**src/rtl/sseg_scan_driver.sv**
```systemverilog
// Multiplexed seven-segment scan driver with tear-free shadow/active update at frame wrap.
// Optional per-digit blinking is built when SSEG_BLINK_EN is defined.
module sseg_scan_driver #(
  parameter int DIGITS    = 8,
  parameter int DIV       = 50000,
  parameter int BLINK_DIV = 64
) (
  input  logic                  clk,
  input  logic                  rst,
  input  logic [4*DIGITS-1:0]   value,
  input  logic [DIGITS-1:0]     blank_mask,
`ifdef SSEG_BLINK_EN
  input  logic [DIGITS-1:0]     blink,
`endif
  input  logic                  load,
  input  logic                  lzs,
  output logic [6:0]            sseg,
  output logic [DIGITS-1:0]     an,
  output logic                  pending,
  output logic                  frame_done
);

  localparam int IDX_W = (DIGITS > 1) ? $clog2(DIGITS) : 1;
  localparam int CNT_W = (DIV > 1) ? $clog2(DIV) : 1;
  localparam logic [IDX_W-1:0] IDX_LAST  = IDX_W'(DIGITS - 1);
  localparam logic [CNT_W-1:0] CNT_LAST  = CNT_W'(DIV - 1);
  localparam logic [6:0]       SEG_BLANK = 7'h7F;

  if (DIGITS < 1 || DIGITS > 16 || DIV < 1 || BLINK_DIV < 1) begin : g_param_check
    $error("sseg_scan_driver: illegal parameter value");
  end

  logic [CNT_W-1:0]    cnt;
  logic [IDX_W-1:0]    idx;
  logic                digit_tick;
  logic                frame_wrap;

  logic [4*DIGITS-1:0] val_sh;
  logic [4*DIGITS-1:0] val_act;
  logic [DIGITS-1:0]   mask_sh;
  logic [DIGITS-1:0]   mask_act;

  logic [3:0]          cur_nib;
  logic                cur_blank;
  logic                cur_supp;
  logic                lead_zero;

  assign digit_tick = (cnt == CNT_LAST);
  assign frame_wrap = digit_tick && (idx == IDX_LAST);

  function automatic logic [6:0] hex_to_seg(input logic [3:0] nib);
    logic [6:0] seg;
    unique case (nib)
      4'h0: seg = 7'h40;
      4'h1: seg = 7'h79;
      4'h2: seg = 7'h24;
      4'h3: seg = 7'h30;
      4'h4: seg = 7'h19;
      4'h5: seg = 7'h12;
      4'h6: seg = 7'h02;
      4'h7: seg = 7'h78;
      4'h8: seg = 7'h00;
      4'h9: seg = 7'h10;
      4'hA: seg = 7'h08;
      4'hB: seg = 7'h03;
      4'hC: seg = 7'h46;
      4'hD: seg = 7'h21;
      4'hE: seg = 7'h06;
      4'hF: seg = 7'h0E;
    endcase
    return seg;
  endfunction

  // NOTE: sequential state uses non-blocking assignments so every register
  // samples pre-edge values and ordering between always_ff blocks cannot matter.
  always_ff @(posedge clk or posedge rst) begin : p_scan
    if (rst) begin
      cnt        <= '0;
      idx        <= '0;
      frame_done <= 1'b0;
    end else begin
      frame_done <= frame_wrap;
      if (digit_tick) begin
        cnt <= '0;
        idx <= (idx == IDX_LAST) ? '0 : idx + 1'b1;
      end else begin
        cnt <= cnt + 1'b1;
      end
    end
  end

  // Active data changes only at frame wrap so a frame never mixes old and new digits.
  always_ff @(posedge clk or posedge rst) begin : p_data
    if (rst) begin
      val_sh   <= '0;
      val_act  <= '0;
      mask_sh  <= '1;
      mask_act <= '1;
      pending  <= 1'b0;
    end else if (load && frame_wrap) begin
      val_sh   <= value;
      val_act  <= value;
      mask_sh  <= blank_mask;
      mask_act <= blank_mask;
      pending  <= 1'b0;
    end else if (load) begin
      val_sh   <= value;
      mask_sh  <= blank_mask;
      pending  <= 1'b1;
    end else if (frame_wrap) begin
      val_act  <= val_sh;
      mask_act <= mask_sh;
      pending  <= 1'b0;
    end
  end

`ifdef SSEG_BLINK_EN
  localparam int BLK_W = (BLINK_DIV > 1) ? $clog2(BLINK_DIV) : 1;
  localparam logic [BLK_W-1:0] BLK_LAST = BLK_W'(BLINK_DIV - 1);

  logic [DIGITS-1:0] blink_sh;
  logic [DIGITS-1:0] blink_act;
  logic [BLK_W-1:0]  blink_cnt;
  logic              blink_on;

  always_ff @(posedge clk or posedge rst) begin : p_blink
    if (rst) begin
      blink_sh  <= '0;
      blink_act <= '0;
      blink_cnt <= '0;
      blink_on  <= 1'b1;
    end else begin
      if (load && frame_wrap) begin
        blink_sh  <= blink;
        blink_act <= blink;
      end else if (load) begin
        blink_sh  <= blink;
      end else if (frame_wrap) begin
        blink_act <= blink_sh;
      end
      if (frame_wrap) begin
        if (blink_cnt == BLK_LAST) begin
          blink_cnt <= '0;
          blink_on  <= ~blink_on;
        end else begin
          blink_cnt <= blink_cnt + 1'b1;
        end
      end
    end
  end
`endif

  // NOTE: every always_comb output gets a default first, so no path leaves a
  // variable unassigned and no latch is inferred.
  always_comb begin
    cur_nib   = 4'h0;
    cur_blank = 1'b0;
    cur_supp  = 1'b0;
    lead_zero = 1'b1;
    for (int i = DIGITS - 1; i >= 0; i--) begin
      lead_zero = lead_zero && (val_act[4*i +: 4] == 4'h0);
      if (idx == IDX_W'(i)) begin
        cur_nib   = val_act[4*i +: 4];
`ifdef SSEG_BLINK_EN
        cur_blank = mask_act[i] || (blink_act[i] && !blink_on);
`else
        cur_blank = mask_act[i];
`endif
        cur_supp  = lzs && lead_zero && (i != 0);
      end
    end
  end

  always_ff @(posedge clk or posedge rst) begin : p_drive
    if (rst) begin
      an   <= '1;
      sseg <= SEG_BLANK;
    end else begin
      an   <= ~(DIGITS'(1) << idx);
      sseg <= (cur_blank || cur_supp) ? SEG_BLANK : hex_to_seg(cur_nib);
    end
  end

endmodule

```
**config.mk**
```make
export PLATFORM = ihp-sg13g2
export DESIGN_NAME = sseg_scan_driver
export DESIGN_NICKNAME = d
export VERILOG_FILES = /design/src/rtl/sseg_scan_driver.sv
export SDC_FILE = /design/constraint.sdc
export NUM_CORES = 1
export LEC_CHECK = 0
export BUFFER_PORTS_ARGS = -buffer_cell sg13g2_buf_2
export CAP_MARGIN = 10
export CORE_MARGIN = 18
export CORE_UTILIZATION = 64
export CTS_BUF_LIST = sg13g2_buf_4 sg13g2_buf_8
export CTS_CLUSTER_SIZE = 5
export DETAILED_ROUTE_END_ITERATION = 10
export GPL_ROUTABILITY_DRIVEN = 0
export PLACE_DENSITY = 0.9
export SLEW_MARGIN = 20
export SYNTH_ARGS = -nofsm -noshare
export SYNTH_HDL_FRONTEND = slang
export SYNTH_SLANG_ARGS = --single-unit
```
**constraint.sdc**
```tcl
create_clock -name clk -period 5.1 [get_ports clk]
set_clock_uncertainty 0.1 [all_clocks]
set_input_delay 1.02 -clock clk [delete_from_list [all_inputs] [get_ports clk]]
set_output_delay 1.02 -clock clk [all_outputs]
set_load 0.02 [all_outputs]
```
* After elaboration in Yosys (flattened, before gate mapping) *
Memories as Yosys holds them, arrays and structs flattened.
Index checks and enable logic that the tools add are counted.

operators by class
  equal/unequal tests = 9
  multiply operators = 0
  mux-type cells = 40
  div/mod/pow operators = 0
  order comparisons = 0
  $add $sub $neg = 2
  bitwise gates (word level) = 1
  shift operators = 1
  reduce and logical (&&, ||, !) cells = 28

operators with widths
  operator               count
  $mux 32                5
  $mux 8                 5
  $mux 4                 8
  $logic_not 4->1        7
  $mux 1                 19
  $add 16x1->16 const B  1
  $eq 16x16->1 const B   1
  $mux 16                1
  $logic_and 1x1->1      15
  $eq 3x3->1 const B     4
  $not 8->8              1
  $shl 1x3->8 const A    1
  $mux 7                 1
  $eq 3x2->1 const B     2
  $reduce_bool 2->1      2
  $add 3x1->3 const B    1
  $eq 3x1->1 const B     1
  $logic_not 3->1        1
  $mux 3                 1
  $reduce_bool 3->1      1
  $ne 2x1->1 const B     1
  $reduce_and 2->1       1
  $logic_or 1x1->1       1

word-level totals
  register bits after elaboration = 116
  input bits = 44
  memory bits (read-only) = 112
  logic and storage cells = 92
  memories = 1
  output and inout port bits = 17
  bits in writable memories = 0
  latch bits = 0

memory list
  memory            depth  width  read ports  clocked after memory_dff  wr ports  RTL line  source
  (name not given)  16     7      1           0                         0         53        unique case (nib)

* Depth between registers and ports, before layout *
  word-level depth = 12
  depth in mapped cells = 9
  gate-level depth less buffers = 6

* Worst setup path after synthesis *
OpenSTA, ideal clock, no wires.

  path kind = input to register
  start = input load
  end = register val_act[19]
  slack = 3176 ps
  arrival = 1702 ps
  stages = 4
  required time = 4878 ps
  path through = buf_1 -> buf_1 -> mux2_1 -> mux2_1

between the ends
  longest elaborated chain between the ends = 3
  elaborated cells between the ends (all ways) = 5
  those cells by class = 1 x eq/ne; 1 x mux; 3 x reduce/logical

ends and longest elaborated chain
  element                                                           RTL line  source
  start, declared                                                   15        input logic load,
  $logic_and 1x1->1                                                 100       end else if (load && frame_wrap) begin
  $ne 2x1->1 (no source line) or $reduce_bool 2->1 (tied branches)  -
  $reduce_and 2->1 (no source line)                                 -
  end signal, assigned                                              102       val_act <= value;
  end signal, assigned                                              111       val_act <= val_sh;
  end, declared                                                     39        logic [4*DIGITS-1:0] val_act;

Parallel ways exist; a longest one is shown, timed or not.
A chain may end at the register's enable or synchronous reset.

==> results.tsv <==
metric	value	unit
initial antenna violation count	0	
final hold slack	0.181	ns
total global-route track usage	8.89	%
worst slew pin tran	0.271	ns
Hold WC Path Type	register to register	
routed vias	3588	
clock sinks	116	
global-route wire length before repair	24.9	mm
n_diodes	0	
switching power total	0.316	mW
min Tclk post-route	2.10	ns
final hold vios	0	
crit end category	async pin	
I/O pin total	61	
Post CTS Setup Buffer Count	0	
CTS Hold Bufs	0	
period utilization	41.1	%
yosys warns	1	
vias in the first global route	3719	
CTS tree	built	
global route overflow	0	
Peak VDD IR	1.63	mV
Internal Pwr Total	1.75	mW
Pre-antenna DRT Iters	4	
largest net degree at the start of global routing	17	
most used cell, CP	buf_1	
CP arrival	2.24	ns
Gate power share	2.8	%
number of vias per cell	6.46	
# setup viols final	0	
Final Max Tran Viols	0	
Remaining DRCs	0	
DIE WIDTH	158	µm
Max Fclk	477	MHz
routed len/inst	28.4	µm
switching part of the total	15.3	%
violated checks	max-fanout violations	
syn_area_per_cell	22.8	µm²
max_slew headroom	89.2	%
Detailed Route Iter0 Violations	229	
# H-tree levels	5	
row count	32	
Pwr per Cell Area	190	mW/mm²
CP max FO	8	
Flop pwr share	60.8	%
crit path kind	input pin to async pin	
Leakage Power	322	nW
total CTS buffers	49	
Critical Path Slowest Stage Cell	buf_1	
max-fanout violation count	1	
post-route ant nets	0	
n_taps	0	
proportion of layout cells with a drive suffix above 1	20.7	%
Die Footprint	0.0249	mm²
WP data required	5.24	ns
Post-DP HPWL	11.2	mm
register clock-pin slew on the reported worst setup and hold paths	0.03	ns
Nets	589	
Distinct cells, synth	34	
Crit path largest cell delay	0.25	ns
buffer type at the clock tree root	buf_4	
Worst Setup SP	rst	
Syn Std Cell Area	0.00952	mm²
core area	0.0147	mm²
Mapped Nets	461	
Starting Density	64.8	%
Area growth, synth to finish	14.2	%
CTS max path bufs	3	
Seq/Total Area, Yosys	59.7	%
Port Buf Inserts	60	
critical-path cell list	buf_2 > inv_1 > buf_1 > buf_1 > buf_1 > buf_1 > buf_1	
post-synthesis cell count	417	
Post-CTS Resized	0	
status	finished, violations left	
Routed WL	15.7	mm
die height	158	µm
Max Cap Viol	0	
Finished Core Util	74.0	%
Clock Power Share	36.5	%
flops & latches, synth	116	
crit path launch type	input pin	
RSZ-0062 raised after global routing	no	
Hold Path Origin	cnt[3]	
Clock Latency Late Sink	0.43	ns
Crit Reg-Reg Startpoint	idx[2]	
Setup TNS	0	ns
## layout make-up
cell class                      instances  area [µm²]
Clock buffer                           49         856
Clock inverter                         12        65.3
Multi-Input combinational cell        250        3280
Sequential cell                       116        5680
Fill cell                             559        3820
Timing Repair Buffer                  100         835
Inverter                               28         154
## layout by cell type (no fill, tap or decap), types with 3 or more instances in the layout
| cell type | n |
|---|---|
| dfrbpq_1 | 116 |
| nand3_1 | 6 |
| xor2_1 | 6 |
| buf_2 | 60 |
| nor3_1 | 5 |
| nor2b_1 | 5 |
| a221oi_1 | 12 |
| nand4_1 | 4 |
| mux2_1 | 81 |
| xnor2_1 | 11 |
| nor2_1 | 27 |
| a21oi_1 | 14 |
| and2_1 | 16 |
| buf_8 | 16 |
| nor4_1 | 9 |
| a21o_1 | 7 |
| and3_1 | 3 |
| o21ai_1 | 11 |
| inv_1 | 39 |
| buf_4 | 33 |
| nand3b_1 | 6 |
| nand2b_1 | 4 |
| nand2_1 | 11 |
| buf_1 | 40 |
## metal layers
layer	routed length (µm)	global-route usage, %
Metal5	6	0
Metal3	6320	12.4
Metal2	8700	24.4
Metal4	711	0.166
## worst paths after layout
check | slack (ns) | to | cells after the start
max | 3.00 | val_act[10] | 7
min | 0.18 | cnt[3] | 1
max reg2reg | 3.14 | sseg[0] | 10
min reg2reg | 0.18 | cnt[3] | 1
max in group clk | 3.14 | sseg[0] | 10
min in group asynchronous | 0.78 | cnt[14] | 2
## power by group through the flow
stage | combinational [mW] | sequential, mW | clock (mW)
after floorplan | 0.0337 | 1.27 | 0
after global placement | 0.0547 | 1.27 | 0
after detailed placement | 0.0569 | 1.27 | 0
after CTS | 0.0578 | 1.25 | 0.754
after global routing | 0.0630 | 1.26 | 0.808
final | 0.0577 | 1.25 | 0.753
## flip-flops by register name, summed over array words and instances, names as in the netlist
signal / flops
val_act: 32
val_sh: 32
cnt: 16
an: 8
mask_act: 8
mask_sh: 8
sseg: 7
idx: 3
frame_done: 1
pending: 1
## through the flow
step	total power, mW	instance area (µm²)	setup WS, ns	instances
CTS	2.07	10900	3.02	555
detailed placement	1.32	9950	2.58	494
finish	2.07	10900	3.00	555
global route	2.13	10900	2.92	555
floorplan	1.30	9520	1.78	417
global placement	1.32	9950	2.66	494
## critical path: cells and delay by family
family / cells / cell delay [ns]
buffers and inverters: 7 / 1.24
## logic make-up (layout without fill, tap and decap cells)
kind of cell,count (synthesis),in the layout,synth area share [%]
buffers and inverters,51,189,5.83
flip-flops,116,116,59.7
XOR/XNOR,17,17,2.59
AO/OA/AOI/OAI,46,46,5.38
multiplexers,83,83,16.2
AND/OR/NAND/NOR,104,104,10.2
## Yosys cell counts
cell type,count,area (µm²)
buf_16,2,90.7
nor2b_2,1,12.7
dfrbpq_1,116,5680
and4_1,1,14.5
and3_1,3,38.1
a221oi_1,12,174
buf_1,7,50.8
nor3_1,5,45.4
nand4_1,4,43.5
buf_8,8,189
nand2b_1,4,36.3
nand2_1,11,79.8
buf_2,3,27.2
nor4_2,2,43.5
xnor2_1,11,160
or2_1,1,9.07
nor4_1,9,98.0
and2_1,16,145
a21o_1,7,88.9
o21ai_1,11,99.8
a21oi_1,14,127
nand3b_1,6,76.2
mux4_1,2,76.2
nor2_1,27,196
mux2_1,81,1470
nand3_1,6,54.4
a22oi_1,2,21.7
xor2_1,6,87.1
or4_1,1,14.5
nor2b_1,5,45.4
inv_2,1,7.26
inv_1,27,147
buf_4,3,43.5
nor2_2,2,21.8
(Power assumes the default switching activity.)
